===== src/rtl/image_three2four_pack.sv =====
// image_three2four_pack: packs a byte-serial R,G,B stream into one 32-bit
// word per pixel, {PAD_BYTE, B, G, R}, framed by a start/done handshake.
module image_three2four_pack #(
  parameter logic [7:0] PAD_BYTE = 8'h00,
  parameter int         CNT_BITS = 16
) (
  input  logic                clk,
  input  logic                rst_n,
  input  logic                start,
  input  logic [CNT_BITS-1:0] pixel_total,
  input  logic [7:0]          s_data,
  input  logic                s_valid,
  output logic                s_ready,
  output logic [31:0]         m_data,
  output logic                m_valid,
  input  logic                m_ready,
  output logic                busy,
  output logic                done
);

  typedef enum logic [1:0] {IDLE, RUN, DRAIN, DONE} state_t;

  state_t              state, state_nx;
  logic [1:0]          idx;
  logic [7:0]          stg_r, stg_g;
  logic [CNT_BITS-1:0] cnt, total, cnt_inc;
  logic                s_acc, byte2_acc, m_hs, last_pix;

  assign s_acc     = s_valid && s_ready;
  assign byte2_acc = s_acc && (idx == 2'd2);
  assign m_hs      = m_valid && m_ready;
  assign cnt_inc   = cnt + {{(CNT_BITS-1){1'b0}}, 1'b1};
  assign last_pix  = (cnt_inc == total);

  assign busy = (state == RUN) || (state == DRAIN);
  assign done = (state == DONE);

  // Input is open in RUN; the third byte waits until the output register is free.
  always_comb begin
    s_ready = 1'b0;
    if (state == RUN)
      s_ready = (idx == 2'd2) ? (!m_valid || m_ready) : 1'b1;
  end

  // Next-state logic. A zero-pixel transfer passes through DRAIN, which exits
  // at once with an empty output register; that gives the one busy cycle
  // before done.
  always_comb begin
    state_nx = state;
    case (state)
      IDLE:  if (start) state_nx = (pixel_total == '0) ? DRAIN : RUN;
      RUN:   if (byte2_acc && last_pix) state_nx = DRAIN;
      DRAIN: if (!m_valid || m_ready) state_nx = DONE;
      DONE:  state_nx = IDLE;
      default: state_nx = IDLE;
    endcase
  end

  // State register.
  always_ff @(posedge clk or negedge rst_n) begin
    if (!rst_n) state <= IDLE;
    else        state <= state_nx;
  end

  // Transfer bookkeeping: total latch, byte index and pixel count.
  always_ff @(posedge clk or negedge rst_n) begin
    if (!rst_n) begin
      total <= '0;
      cnt   <= '0;
      idx   <= 2'd0;
    end else if (state == IDLE && start) begin
      total <= pixel_total;
      cnt   <= '0;
      idx   <= 2'd0;
    end else if (s_acc) begin
      idx <= (idx == 2'd2) ? 2'd0 : idx + 2'd1;
      if (idx == 2'd2) cnt <= cnt_inc;
    end
  end

  // Staging for R and G, kept apart from m_data so a stalled word never changes.
  always_ff @(posedge clk or negedge rst_n) begin
    if (!rst_n) begin
      stg_r <= 8'h00;
      stg_g <= 8'h00;
    end else if (s_acc) begin
      if (idx == 2'd0) stg_r <= s_data;
      if (idx == 2'd1) stg_g <= s_data;
    end
  end

  // Output register: loaded on the third byte, freed by the handshake.
  always_ff @(posedge clk or negedge rst_n) begin
    if (!rst_n) begin
      m_data  <= 32'h0;
      m_valid <= 1'b0;
    end else if (byte2_acc) begin
      m_data  <= {PAD_BYTE, s_data, stg_g, stg_r};
      m_valid <= 1'b1;
    end else if (m_hs) begin
      m_valid <= 1'b0;
    end
  end

endmodule


===== config.mk =====
export PLATFORM = asap7
export DESIGN_NAME = image_three2four_pack
export DESIGN_NICKNAME = d
export VERILOG_FILES = /design/src/rtl/image_three2four_pack.sv
export SDC_FILE = /design/constraint.sdc
export NUM_CORES = 1
export LEC_CHECK = 0
export ABC_CLOCK_PERIOD_IN_PS = 870
export BUFFER_PORTS_ARGS = -buffer_cell BUFx2_ASAP7_75t_R
export CORE_MARGIN = 2
export CORE_UTILIZATION = 25
export CORNER = TC
export DETAILED_ROUTE_END_ITERATION = 6
export SYNTH_ARGS = -nofsm -noshare
export SYNTH_HDL_FRONTEND = slang
export SYNTH_SLANG_ARGS = --single-unit

===== constraint.sdc =====
# times in ps, capacitances in fF
create_clock -name clk -period 870 [get_ports clk]
set_clock_uncertainty 15 [all_clocks]
set_input_delay 87 -clock clk [delete_from_list [all_inputs] [get_ports clk]]
set_output_delay 87 -clock clk [all_outputs]
set_load 1 [all_outputs]

===== asap7_excerpts/config.mk =====
# From asap7/config.mk (excerpt)
# A value set with ?= is a default, which the design's own settings replace.
export DONT_USE_CELLS          = *x1p*_ASAP7* *xp*_ASAP7*
export DONT_USE_CELLS          += SDF* ICG*
export IO_PLACER_H             ?= M4
export IO_PLACER_V             ?= M5
export PLACE_DENSITY ?= 0.60
export MIN_ROUTING_LAYER       ?= M2
export MIN_CLK_ROUTING_LAYER   ?= M4
export MAX_ROUTING_LAYER       ?= M7

===== asap7_excerpts/tech.lef =====
# From asap7/lef/asap7_tech_1x_201209.lef (excerpt)
LAYER M1
  TYPE ROUTING ;
  DIRECTION VERTICAL ;
  PITCH 0.036 ;
  WIDTH 0.018 ;
END M1
LAYER M2
  TYPE ROUTING ;
  DIRECTION HORIZONTAL ;
  WIDTH 0.018 ;
  PITCH 0.045 0.036 ;
END M2
LAYER M3
  TYPE ROUTING ;
  DIRECTION VERTICAL ;
  PITCH 0.036 ;
  WIDTH 0.018 ;
END M3
LAYER M4
  TYPE ROUTING ;
  DIRECTION HORIZONTAL ;
  PITCH 0.048 ;
  WIDTH 0.024 ;
END M4
LAYER M5
  TYPE ROUTING ;
  DIRECTION VERTICAL ;
  PITCH 0.048 ;
  WIDTH 0.024 ;
END M5
LAYER M6
  TYPE ROUTING ;
  DIRECTION HORIZONTAL ;
  PITCH 0.064 ;
  WIDTH 0.032 ;
END M6
LAYER M7
  TYPE ROUTING ;
  DIRECTION VERTICAL ;
  PITCH 0.064 ;
  WIDTH 0.032 ;
  TYPE ROUTING ;
  DIRECTION VERTICAL ;
END M7
# From asap7/lef/asap7sc7p5t_28_R_1x_220121a.lef (excerpt)
SITE asap7sc7p5t
  CLASS CORE ;
  SIZE 0.054 BY 0.270 ;
END asap7sc7p5t

===== asap7_excerpts/setRC.tcl =====
# From asap7/setRC.tcl (excerpt)
# Resistance in kohm and capacitance in fF, per um of wire. Final timing uses extracted values instead.
set_layer_rc -layer M2 -resistance 4.62311E-02 -capacitance 1.84542E-01
set_layer_rc -layer M3 -resistance 3.63251E-02 -capacitance 1.53955E-01
set_layer_rc -layer M4 -resistance 2.03083E-02 -capacitance 1.89434E-01
set_layer_rc -layer M5 -resistance 1.93005E-02 -capacitance 1.71593E-01
set_layer_rc -layer M6 -resistance 1.18619E-02 -capacitance 1.76146E-01
set_layer_rc -layer M7 -resistance 1.25311E-02 -capacitance 1.47030E-01
set_wire_rc -signal -resistance 3.23151E-02 -capacitance 1.73323E-01
set_wire_rc -clock -resistance 5.13971E-02 -capacitance 1.44549E-01

===== asap7_excerpts/cells.lib =====
/* An excerpt, not the whole library; the values are those that the flow read. Cells: for some kinds
   of gate, the type with the most total area after synthesis of the first run. Some cells of the
   worst setup path after layout of the first run are included. Some of that path's arcs have their
   delay table, in full. Of an arc's conditions, only those that set its delay on the path are kept.
   Units and nominal conditions, the same in each file, are given once. Other cells, attributes and
   tables are omitted. */
/* asap7/lib/NLDM/asap7sc7p5t_AO_RVT_TT_nldm_211120.lib.gz */
library (asap7sc7p5t_AO_RVT_TT_nldm_211120) {
  delay_model : table_lookup;
  capacitive_load_unit (1,ff);
  leakage_power_unit : "1pW";
  time_unit : "1ps";
  voltage_unit : "1V";
  nom_temperature : 25;
  nom_voltage : 0.7;
  operating_conditions (PVT_0P7V_25C) {
    process : 1;
    temperature : 25;
    voltage : 0.7;
  }
  lu_table_template (delay_template_7x7_x1) {
    variable_1 : input_net_transition;
    variable_2 : total_output_net_capacitance;
  }
  cell (AO21x1_ASAP7_75t_R) {
    area : 0.08748;
    leakage_power () {
      value : 121.333;
    }
    pin (Y) {
      direction : output;
      function : "(A1 * A2) + (B)";
      max_capacitance : 46.08;
      timing () {
        related_pin : "B";
        timing_sense : positive_unate;
        timing_type : combinational;
        when : "(!A1 * A2)";
        cell_fall (delay_template_7x7_x1) {
          index_1 ("5, 10, 20, 40, 80, 160, 320");
          index_2 ("0.72, 1.44, 2.88, 5.76, 11.52, 23.04, 46.08");
          values ( \
            "20.81, 23.8612, 29.1279, 38.7999, 57.5879, 94.9455, 169.559", \
            "22.0584, 25.1099, 30.3734, 40.0511, 58.8442, 96.2096, 170.819", \
            "24.6174, 27.6486, 32.9208, 42.6057, 61.4042, 98.7667, 173.379", \
            "28.9417, 32.0751, 37.433, 47.1668, 65.987, 103.329, 177.942", \
            "35.149, 38.4277, 43.9538, 53.8348, 72.8262, 110.203, 184.794", \
            "44.1108, 47.6239, 53.3742, 63.4855, 82.4563, 120.003, 194.66", \
            "57.3373, 61.3034, 67.5283, 77.9373, 96.9572, 134.506, 209.271" \
          );
        }
      }
    }
    pin (A1) {
      direction : input;
      capacitance : 0.556025;
      rise_capacitance : 0.556025;
      fall_capacitance : 0.547479;
    }
    pin (A2) {
      direction : input;
      capacitance : 0.57002;
      rise_capacitance : 0.57002;
      fall_capacitance : 0.56961;
    }
    pin (B) {
      direction : input;
      capacitance : 0.570737;
      rise_capacitance : 0.56451;
      fall_capacitance : 0.570737;
    }
  }
}
/* asap7/lib/NLDM/asap7sc7p5t_OA_RVT_TT_nldm_211120.lib.gz */
library (asap7sc7p5t_OA_RVT_TT_nldm_211120) {
  lu_table_template (delay_template_7x7_x1) {
    variable_1 : input_net_transition;
    variable_2 : total_output_net_capacitance;
  }
  cell (OA21x2_ASAP7_75t_R) {
    area : 0.10206;
    leakage_power () {
      value : 177.822;
    }
    pin (Y) {
      direction : output;
      function : "(A1 * B) + (A2 * B)";
      max_capacitance : 92.16;
      timing () {
        related_pin : "A2";
        timing_sense : positive_unate;
        timing_type : combinational;
        cell_fall (delay_template_7x7_x1) {
          index_1 ("5, 10, 20, 40, 80, 160, 320");
          index_2 ("1.44, 2.88, 5.76, 11.52, 23.04, 46.08, 92.16");
          values ( \
            "23.7496, 27.2029, 32.9431, 43.0255, 62.0723, 99.6304, 174.522", \
            "25.1128, 28.5773, 34.3032, 44.415, 63.4473, 101.005, 175.893", \
            "28.2634, 31.7266, 37.4671, 47.5623, 66.6215, 104.268, 179.098", \
            "34.282, 37.7652, 43.53, 53.5663, 72.6427, 110.264, 185.039", \
            "42.9291, 46.6267, 52.5942, 62.9456, 82.053, 119.585, 194.456", \
            "55.0393, 59.0121, 65.3016, 75.7632, 95.0174, 132.842, 207.39", \
            "71.4792, 75.9554, 82.7653, 93.5677, 112.82, 150.28, 225.441" \
          );
        }
      }
    }
    pin (A1) {
      direction : input;
      capacitance : 0.554684;
      rise_capacitance : 0.547145;
      fall_capacitance : 0.554684;
    }
    pin (A2) {
      direction : input;
      capacitance : 0.584891;
      rise_capacitance : 0.583924;
      fall_capacitance : 0.584891;
    }
    pin (B) {
      direction : input;
      capacitance : 0.572654;
      rise_capacitance : 0.572654;
      fall_capacitance : 0.565111;
    }
  }
}
/* asap7/lib/NLDM/asap7sc7p5t_SEQ_RVT_TT_nldm_220123.lib */
library (asap7sc7p5t_SEQ_RVT_TT_nldm_220123) {
  cell (DFFASRHQNx1_ASAP7_75t_R) {
    area : 0.37908;
    leakage_power () {
      value : 288.555;
    }
    pin (QN) {
      direction : output;
      function : "IQN";
      max_capacitance : 46.08;
    }
    pin (CLK) {
      direction : input;
      capacitance : 0.462899;
      rise_capacitance : 0.462899;
      fall_capacitance : 0.461096;
    }
    pin (D) {
      direction : input;
      capacitance : 0.561679;
      rise_capacitance : 0.561679;
      fall_capacitance : 0.558755;
    }
    pin (RESETN) {
      direction : input;
      capacitance : 0.73979;
      rise_capacitance : 0.73979;
      fall_capacitance : 0.737324;
    }
    pin (SETN) {
      direction : input;
      capacitance : 1.07945;
      rise_capacitance : 1.07724;
      fall_capacitance : 1.07945;
    }
    ff (IQN,IQNN) {
      clear : "!SETN";
      clocked_on : "CLK";
      next_state : "!D";
      preset : "!RESETN";
    }
  }
}
/* asap7/lib/NLDM/asap7sc7p5t_SIMPLE_RVT_TT_nldm_211120.lib.gz */
library (asap7sc7p5t_SIMPLE_RVT_TT_nldm_211120) {
  lu_table_template (delay_template_7x7_x1) {
    variable_1 : input_net_transition;
    variable_2 : total_output_net_capacitance;
  }
  cell (AND3x1_ASAP7_75t_R) {
    area : 0.08748;
    pin (Y) {
      direction : output;
      function : "(A * B * C)";
      max_capacitance : 46.08;
      timing () {
        related_pin : "B";
        timing_sense : positive_unate;
        timing_type : combinational;
        cell_rise (delay_template_7x7_x1) {
          index_1 ("5, 10, 20, 40, 80, 160, 320");
          index_2 ("0.72, 1.44, 2.88, 5.76, 11.52, 23.04, 46.08");
          values ( \
            "22.9573, 26.7061, 33.1734, 44.982, 67.8443, 113.285, 204.001", \
            "24.1001, 27.8392, 34.2918, 46.1185, 68.9829, 114.424, 205.138", \
            "26.3619, 30.0796, 36.5231, 48.3377, 71.2109, 116.645, 207.375", \
            "30.2558, 34.1009, 40.6426, 52.5282, 75.4107, 120.863, 211.598", \
            "36.0929, 39.9638, 46.6283, 58.6928, 81.8073, 127.282, 218.033", \
            "44.0733, 48.1499, 54.9234, 67.0659, 90.2441, 136.11, 226.82", \
            "55.2132, 59.7234, 66.812, 79.244, 102.313, 148.075, 239.221" \
          );
        }
      }
    }
    pin (A) {
      direction : input;
      capacitance : 0.589755;
      rise_capacitance : 0.589102;
      fall_capacitance : 0.589755;
    }
    pin (B) {
      direction : input;
      capacitance : 0.553015;
      rise_capacitance : 0.553015;
      fall_capacitance : 0.541101;
    }
    pin (C) {
      direction : input;
      capacitance : 0.55229;
      rise_capacitance : 0.55229;
      fall_capacitance : 0.539277;
    }
  }
  cell (NAND2x1_ASAP7_75t_R) {
    area : 0.08748;
    leakage_power () {
      value : 91.2355;
    }
    pin (Y) {
      direction : output;
      function : "(!A) + (!B)";
      max_capacitance : 46.08;
    }
    pin (A) {
      direction : input;
      capacitance : 0.990183;
      rise_capacitance : 0.990183;
      fall_capacitance : 0.953971;
    }
    pin (B) {
      direction : input;
      capacitance : 0.990331;
      rise_capacitance : 0.988843;
      fall_capacitance : 0.990331;
    }
  }
  cell (XNOR2x2_ASAP7_75t_R) {
    area : 0.16038;
    leakage_power () {
      value : 236.537;
    }
    pin (Y) {
      direction : output;
      function : "(A * B) + (!A * !B)";
      max_capacitance : 92.16;
    }
    pin (A) {
      direction : input;
      capacitance : 0.972655;
      rise_capacitance : 0.968393;
      fall_capacitance : 0.972655;
    }
    pin (B) {
      direction : input;
      capacitance : 0.940348;
      rise_capacitance : 0.940348;
      fall_capacitance : 0.83577;
    }
  }
}

* Use of the excerpt's cells after synthesis of the first run
** Instances and area
- DFFASRHQNx1 :: number 77, total area 29.189 um^2
- OA21x2 :: number 44, total area 4.491 um^2
- AO21x1 :: number 41, total area 3.587 um^2
- NAND2x1 :: number 40, total area 3.499 um^2
- XNOR2x2 :: number 15, total area 2.406 um^2
- AND3x1 :: number 20, total area 1.750 um^2
- other types (24) :: number 171, total area 14.595 um^2
- total :: number 408, total area 59.516 um^2

* Cell delays on the worst setup path of the routed design of the first run
Loads are pin plus wire capacitance. Wire resistance can move a delay away from a plain table lookup.
** Start of the path
- Kind :: reg-to-reg
- Clock arrival at the launching flip-flop :: 63.6 ps
** Arc by arc
- DFFASRHQNx1 :: arc CLK -> QN, edge in and out rise -> fall, input wire delay 0.0 ps, slew at the input 26.0 ps, fanout 5, output load 4.21 fF, arc delay 79.9 ps, arrival at the output 143.6 ps
- INVx1 :: arc A -> Y, edge in and out fall -> rise, input wire delay 0.5 ps, slew at the input 49.0 ps, fanout 5, output load 3.40 fF, arc delay 32.8 ps, arrival at the output 176.8 ps
- AND3x1 :: arc B -> Y, edge in and out rise -> rise, input wire delay 0.2 ps, slew at the input 40.9 ps, fanout 12, output load 8.93 fF, arc delay 63.9 ps, arrival at the output 240.9 ps
- NAND2x1 :: arc B -> Y, edge in and out rise -> fall, input wire delay 2.2 ps, slew at the input 88.4 ps, fanout 29, output load 26.78 fF, arc delay 105.0 ps, arrival at the output 348.1 ps
- AND2x2 :: arc A -> Y, edge in and out fall -> fall, input wire delay 7.6 ps, slew at the input 187.3 ps, fanout 7, output load 5.37 fF, arc delay 68.2 ps, arrival at the output 423.9 ps
- AO21x1 :: arc B -> Y, edge in and out fall -> fall, input wire delay 0.7 ps, slew at the input 28.2 ps, fanout 1, output load 0.95 fF, arc delay 27.3 ps, arrival at the output 451.9 ps
- OA21x2 :: arc A2 -> Y, edge in and out fall -> fall, input wire delay 0.1 ps, slew at the input 14.5 ps, fanout 1, output load 0.65 fF, arc delay 24.6 ps, arrival at the output 476.7 ps
** End of the path
- Arrival time :: 476.7 ps
- Required time :: 914.3 ps
- Slack :: 437.6 ps

==> flow_metrics.env, run 1 <==
export IMPL_setup_violations=0
export IMPL_synth_area_sq_um=59.5
export IMPL_maxCapViolations=0
export IMPL_critPathCaptureType="flop"
export IMPL_critPathLaunchType="flop"
export IMPL_yosys_warnings=1
export IMPL_drive_gt1_share_pct=30.3
export IMPL_slew_viol_final=0
export IMPL_synthDistinctLibCells=30
export IMPL_outcome="finished, final reports clean"
export IMPL_drc=0
export IMPL_routedWlPerCell_um=1.96
export IMPL_synth_seq_area_share_pct=49.0
export IMPL_async_flop_share_pct=100
export IMPL_syn_inst=408
export IMPL_worst_pin_slew_ps=260
export IMPL_drt_total_wl_mm=1.27
export IMPL_floorplan_initialDensity_pct=25.7
export IMPL_cts_sinks=77
export IMPL_clock_fmax_mhz=2310
export IMPL_ant_nets=0
export IMPL_ys_flop_type="DFFASRHQNx1"
export IMPL_tritoncts="built"
export IMPL_io_pins=65
export IMPL_synthToLayoutAreaGrowth_pct=19.5
export IMPL_leakagePower_nw=45.6
export IMPL_ctsResizeCount=0
export IMPL_grt_setup_unrepaired="false"
export IMPL_grt_pass1_wl_mm=1.95
export IMPL_hp_class="input pin to flop"
export IMPL_vias=3942
export IMPL_cp_arrival_ps=477
export IMPL_dieWidth_um=19.4
export IMPL_multi_input_area_sq_um=26.0
export IMPL_powerDensity_mw_per_mm2=6070
export IMPL_crit_path_max_fanout=29
export IMPL_post_route_period_util_pct=49.7
export IMPL_fin_crit_ps=432
export IMPL_synth_seq_cells=77
export IMPL_cts_root_buf="BUFx4"
export IMPL_slew_headroom_pct=18.8
export IMPL_crit_type="flop to flop"
export IMPL_regArea_sq_um=29.2
export IMPL_final_hold_viol_count=0
export IMPL_ir_drop_uv=1280
export IMPL_fillers=1034
export IMPL_syn_area_per_cell_sq_um=0.146
export IMPL_ctsHoldBuffers=0
export IMPL_path_clk_slew_ps=28
export IMPL_dieArea_sq_um=377
export IMPL_rows=56
export IMPL_postCtsSetupRepairBufs=0
export IMPL_cts_buffers=9
export IMPL_clk_latency_ps=65
export IMPL_h_tree_depth=3
export IMPL_hpwl_um=958
export IMPL_via_per_inst=6.09
export IMPL_final_cell_mix="DFFASRHQNx1, TIEHIx1, BUFx2, INVx1, OA21x2"
export IMPL_fp_dieH_um=19.4
export IMPL_port_buffers=56
export IMPL_core_area_sq_um=232
export IMPL_m3_length_um=636
export IMPL_m2Wirelength_um=477
export IMPL_cts_max_path_buffers=2
export IMPL_grt_ovfl_total=0
export IMPL_first_pass_iters=4
export IMPL_required_ps=914
export IMPL_dr_first_iter_drc_count=93
export IMPL_tns_ps=0
export IMPL_grt_pass1_vias=3646
export IMPL_finalNetCount=559
export IMPL_fin_area_sq_um=71.1
export IMPL_dpl_cell_area_sq_um=68.4
export IMPL_antenna_cells=0
export IMPL_place_congestion=0.540
export IMPL_grt_use_total_pct=4.02
export IMPL_wl_m4_um=86
export IMPL_grt_max_degree=78
## cell families after synthesis
logic type	Yosys count	share of synthesized area, %
other	2	0.147
XOR/XNOR	24	6.49
buffers and inverters	74	7.06
AND/OR/NAND/NOR	124	18.8
flip-flops	77	49.0
AO/OA/AOI/OAI	107	18.4
## worst max-delay path: stages (launching register included)
cell and delay, ps:
DFFASRHQNx1 80, INVx1 33, AND3x1 64, NAND2x1 105
AND2x2 68, AO21x1 27, OA21x2 25
## stage by stage
step / cells / hold slack (ps) / power, mW / utilization [%] / worst slack (ps)
final: 647 / 24.7 / 0.431 / 30.7 / 438
after global routing: 647 / 20.3 / 0.448 / 30.7 / 424
after CTS: 647 / 22.7 / 0.434 / 30.7 / 443
after detailed placement: 631 / 57.4 / 0.361 / 29.5 / 426
after global placement: 631 / 57.2 / 0.359 / 29.5 / 432
after floorplan: 491 / 50.8 / 0.325 / - / 522
## synth_stat cells (2+ instances only)
master / count / area [sq um]
OR4x1: 11 / 1.12
AND2x2: 10 / 0.875
INVx1: 44 / 1.92
OR2x2: 6 / 0.525
NAND2x1: 40 / 3.50
AO21x1: 41 / 3.59
OA21x2: 44 / 4.49
DFFASRHQNx1: 77 / 29.2
XNOR2x2: 15 / 2.41
NOR2x1: 20 / 1.75
OR5x1: 2 / 0.233
AO211x2: 2 / 0.467
OR3x1: 11 / 0.962
OAI21x1: 13 / 1.52
BUFx2: 28 / 2.04
AOI21x1: 4 / 0.467
XOR2x2: 8 / 1.28
AND3x1: 20 / 1.75
## final timing paths
| path | from | end | slack (ps) | cells past startpoint |
|---|---|---|---|---|
| worst max-delay path | state[0]$_DFFE_PN0P_ | cnt[13]$_DFFE_PN0P_ | 438 | 6 |
| worst min-delay path | pixel_total[4] | total[4]$_DFFE_PN0P_ | 25 | 2 |
| worst max register to register | state[0]$_DFFE_PN0P_ | cnt[13]$_DFFE_PN0P_ | 438 | 6 |
| worst min register to register | stg_r[4]$_DFFE_PN0P_ | m_data[4]$_DFFE_PN0P_ | 52 | 2 |
| max in group asynchronous | rst_n | cnt[13]$_DFFE_PN0P_ | 725 | 2 |
| min in group asynchronous | rst_n | m_data[3]$_DFFE_PN0P_ | 57 | 2 |
## per-layer routing
metal	up-vias	part of all wire [%]	GRT usage [%]
M1	1484	-	-
M2	2225	38	8.34
M3	180	50	8.13
M4	53	6.8	1.42
M5	0	5.3	1.72
M6	0	0	0
M7	-	0	0
## power breakdown
group	internal [mW]	switching, mW
clock	0.0315	0.0426
combinational	0.0905	0.0758
sequential	0.155	0.0355
## registers in the layout (all words and copies together), names as in the netlist
register / count
m_data: 24
total: 16
stg_g: 8
idx: 2
stg_r: 8
m_valid: 1
state: 2
cnt: 16
## area by class of cell
type,instances,share of cell area (%)
flip-flops and latches,77,41.1
inverters,44,2.71
multi-input cells,255,36.6
repair buffers,58,5.99
clock inverters,5,1.97
tie cells,85,5.23
well taps,112,4.59
clock buffers,11,1.83
(Power assumes the default switching activity.)
==> inputs of run 2 (changes only) <==
--- a/config.mk
+++ b/config.mk
@@ -5,7 +5,7 @@
 export SDC_FILE = /design/constraint.sdc
 export NUM_CORES = 1
 export LEC_CHECK = 0
-export ABC_CLOCK_PERIOD_IN_PS = 870
+export ABC_CLOCK_PERIOD_IN_PS = 360
 export BUFFER_PORTS_ARGS = -buffer_cell BUFx2_ASAP7_75t_R
 export CORE_MARGIN = 2
 export CORE_UTILIZATION = 25
==> constraint.sdc (replaced) <==
# times in ps, capacitances in fF
create_clock -name clk -period 360 [get_ports clk]
set_clock_uncertainty 15 [all_clocks]
set_input_delay 36 -clock clk [delete_from_list [all_inputs] [get_ports clk]]
set_output_delay 36 -clock clk [all_outputs]
set_load 1 [all_outputs]
==> run 2 against run 1 <==
  * Via count increased by 8.1%
  * Global-route usage increased by 0.22 points
  * Hold slack got worse by 22 ps
  * Sequential power increased by 130%
  * Largest cell class unchanged
  * Critical endpoint is now state[1]$_DFFE_PN0P_
  * Clock power increased by 130%
  * Power increased by 150%
  * First-iteration DRC count increased by 40%
  * Utilization increased by 2.3 points
==> flow_metrics.env, run 2 (synthesized netlist as in run 1, its figures left out) <==
export IMPL_dpl_cell_area_sq_um=70.3
export IMPL_slew_headroom_pct=47.7
export IMPL_holdPathEnd="m_data[21]$_DFFE_PN0P_"
export IMPL_hpwl_um=988
export IMPL_ctsResizeCount=0
export IMPL_drive_gt1_share_pct=39.0
export IMPL_crit_type="flop to flop"
export IMPL_r2r_slack_ps=19
export IMPL_cts_buffers=9
export IMPL_crit_path_max_fanout=7
export IMPL_path_clk_slew_ps=28
export IMPL_setup_violations=0
export IMPL_first_pass_iters=4
export IMPL_cts_sinks=77
export IMPL_dieWidth_um=19.4
export IMPL_required_ps=393
export IMPL_clock_fmax_mhz=2930
export IMPL_grt_max_degree=38
export IMPL_io_pins=65
export IMPL_rows=56
export IMPL_instances_no_fill=723
export IMPL_critPathLaunchType="flop"
export IMPL_final_common_cell="BUFx2"
export IMPL_cp_arrival_ps=373
export IMPL_worst_pin_slew_ps=167
export IMPL_reg_top3="m_data x24, cnt x16, total x16"
export IMPL_postCtsSetupRepairBufs=0
export IMPL_post_route_period_util_pct=94.6
export IMPL_regMostFlops="m_data"
export IMPL_m2Wirelength_um=501
export IMPL_rr_startpoint="cnt[4]$_DFFE_PN0P_"
export IMPL_fin_crit_ps=341
export IMPL_m3_length_um=666
export IMPL_drt_total_wl_mm=1.33
export IMPL_maxCapViolations=0
export IMPL_reg2reg_to="state[1]$_DFFE_PN0P_"
export IMPL_grt_use_total_pct=4.24
export IMPL_cts_max_path_buffers=2
export IMPL_wl_m4_um=99
export IMPL_holdPathStages=4
export IMPL_vias=4262
export IMPL_tritoncts="built"
export IMPL_floorplan_initialDensity_pct=25.7
export IMPL_grt_pass1_vias=4066
export IMPL_largest_reg_flops=24
export IMPL_grt_setup_unrepaired="false"
export IMPL_finalNetCount=635
export IMPL_leakagePower_nw=52.9
export IMPL_final_hold_viol_count=0
export IMPL_ctsHoldBuffers=52
export IMPL_drc=0
export IMPL_grt_pass1_wl_mm=2.09
export IMPL_ant_nets=0
export IMPL_clk_latency_ps=67
export IMPL_hold_start="s_data[5]"
export IMPL_fp_dieH_um=19.4
export IMPL_powerDensity_mw_per_mm2=14000
export IMPL_synthToLayoutAreaGrowth_pct=28.2
export IMPL_hp_class="input pin to flop"
export IMPL_tns_ps=0
export IMPL_antenna_cells=0
export IMPL_place_congestion=0.562
export IMPL_h_tree_depth=3
export IMPL_ir_drop_uv=2630
export IMPL_via_per_inst=5.89
export IMPL_dieArea_sq_um=377
export IMPL_dr_first_iter_drc_count=130
export IMPL_cts_root_buf="BUFx4"
export IMPL_slew_viol_final=0
export IMPL_fin_area_sq_um=76.3
export IMPL_dp_cells=651
export IMPL_final_cell_mix="BUFx2, DFFASRHQNx1, TIEHIx1, INVx1, OA21x2"
export IMPL_core_area_sq_um=232
export IMPL_port_buffers=56
export IMPL_routedWlPerCell_um=1.85
export IMPL_reg2reg_depth=6
export IMPL_outcome="finished, final reports clean"
export IMPL_grt_ovfl_total=0
export IMPL_critPathCaptureType="flop"
-- run 2: cell types whose count changed in the layout (fill, tap and decap cells not counted), moves of 2 or more --
cell          before  now
CKINVDCx5p33       3    1
INVx3              0    2
INVx6              0    2
BUFx2             56  112
BUFx3              2   20
BUFx6f             0    2
-- run 2: power by group --
group,internal (mW),total [mW],switching (mW)
logic,0.246,0.455,0.209
clock network,0.0676,0.174,0.106
registers,0.375,0.442,0.0668
total,0.689,1.07,0.382
-- run 2: per-stage QoR --
stage / hold slack, ps / power, mW / setup slack [ps] / utilization [%]
after floorplan: -0.163 / 0.786 / 12.0 / -
after global placement: 20.0 / 0.892 / 27.1 / 30.3
after detailed placement: 20.1 / 0.897 / 22.0 / 30.3
after CTS: 0.0484 / 1.08 / 20.4 / 32.8
after global routing: 0.0368 / 1.11 / 9.67 / 32.9
final: 2.92 / 1.07 / 19.3 / 32.9
-- run 2: area by class of cell --
type / count / area (sq um)
fillers: 1093 / 156
flip-flops and latches: 77 / 29.2
multi-input cells: 255 / 26.0
repair buffers: 134 / 10.2
tie cells: 85 / 3.72
well taps: 112 / 3.27
inverters: 44 / 1.92
clock buffers: 10 / 1.12
clock inverters: 6 / 0.846
-- run 2: per-layer routing --
layer	track usage, %	part of all wire, %	up-vias
M7	0	0	-
M4	1.39	7.4	58
M1	-	-	1636
M3	8.58	50	211
M6	0	0	0
M2	9.02	38	2355
M5	1.66	5.0	2
-- run 2: worst max-delay path by stage --
stage / startpoint / depth (start not counted) / slack, ps / to
final: cnt[4]$_DFFE_PN0P_ / 6 / 19 / state[1]$_DFFE_PN0P_
after global routing: cnt[3]$_DFFE_PN0P_ / 6 / 10 / state[1]$_DFFE_PN0P_
after CTS: cnt[4]$_DFFE_PN0P_ / 6 / 20 / state[1]$_DFFE_PN0P_
after detailed placement: cnt[4]$_DFFE_PN0P_ / 6 / 22 / state[1]$_DFFE_PN0P_
after global placement: cnt[4]$_DFFE_PN0P_ / 6 / 27 / state[1]$_DFFE_PN0P_
after floorplan: cnt[2]$_DFFE_PN0P_ / 7 / 12 / state[1]$_DFFE_PN0P_
-- run 2: critical path: stages (launching register included) --
cell and delay, ps:
DFFASRHQNx1 66, OR5x1 71, OR4x1 57, XNOR2x1 27
AO211x2 25, OR4x1 43, OAI21x1 15
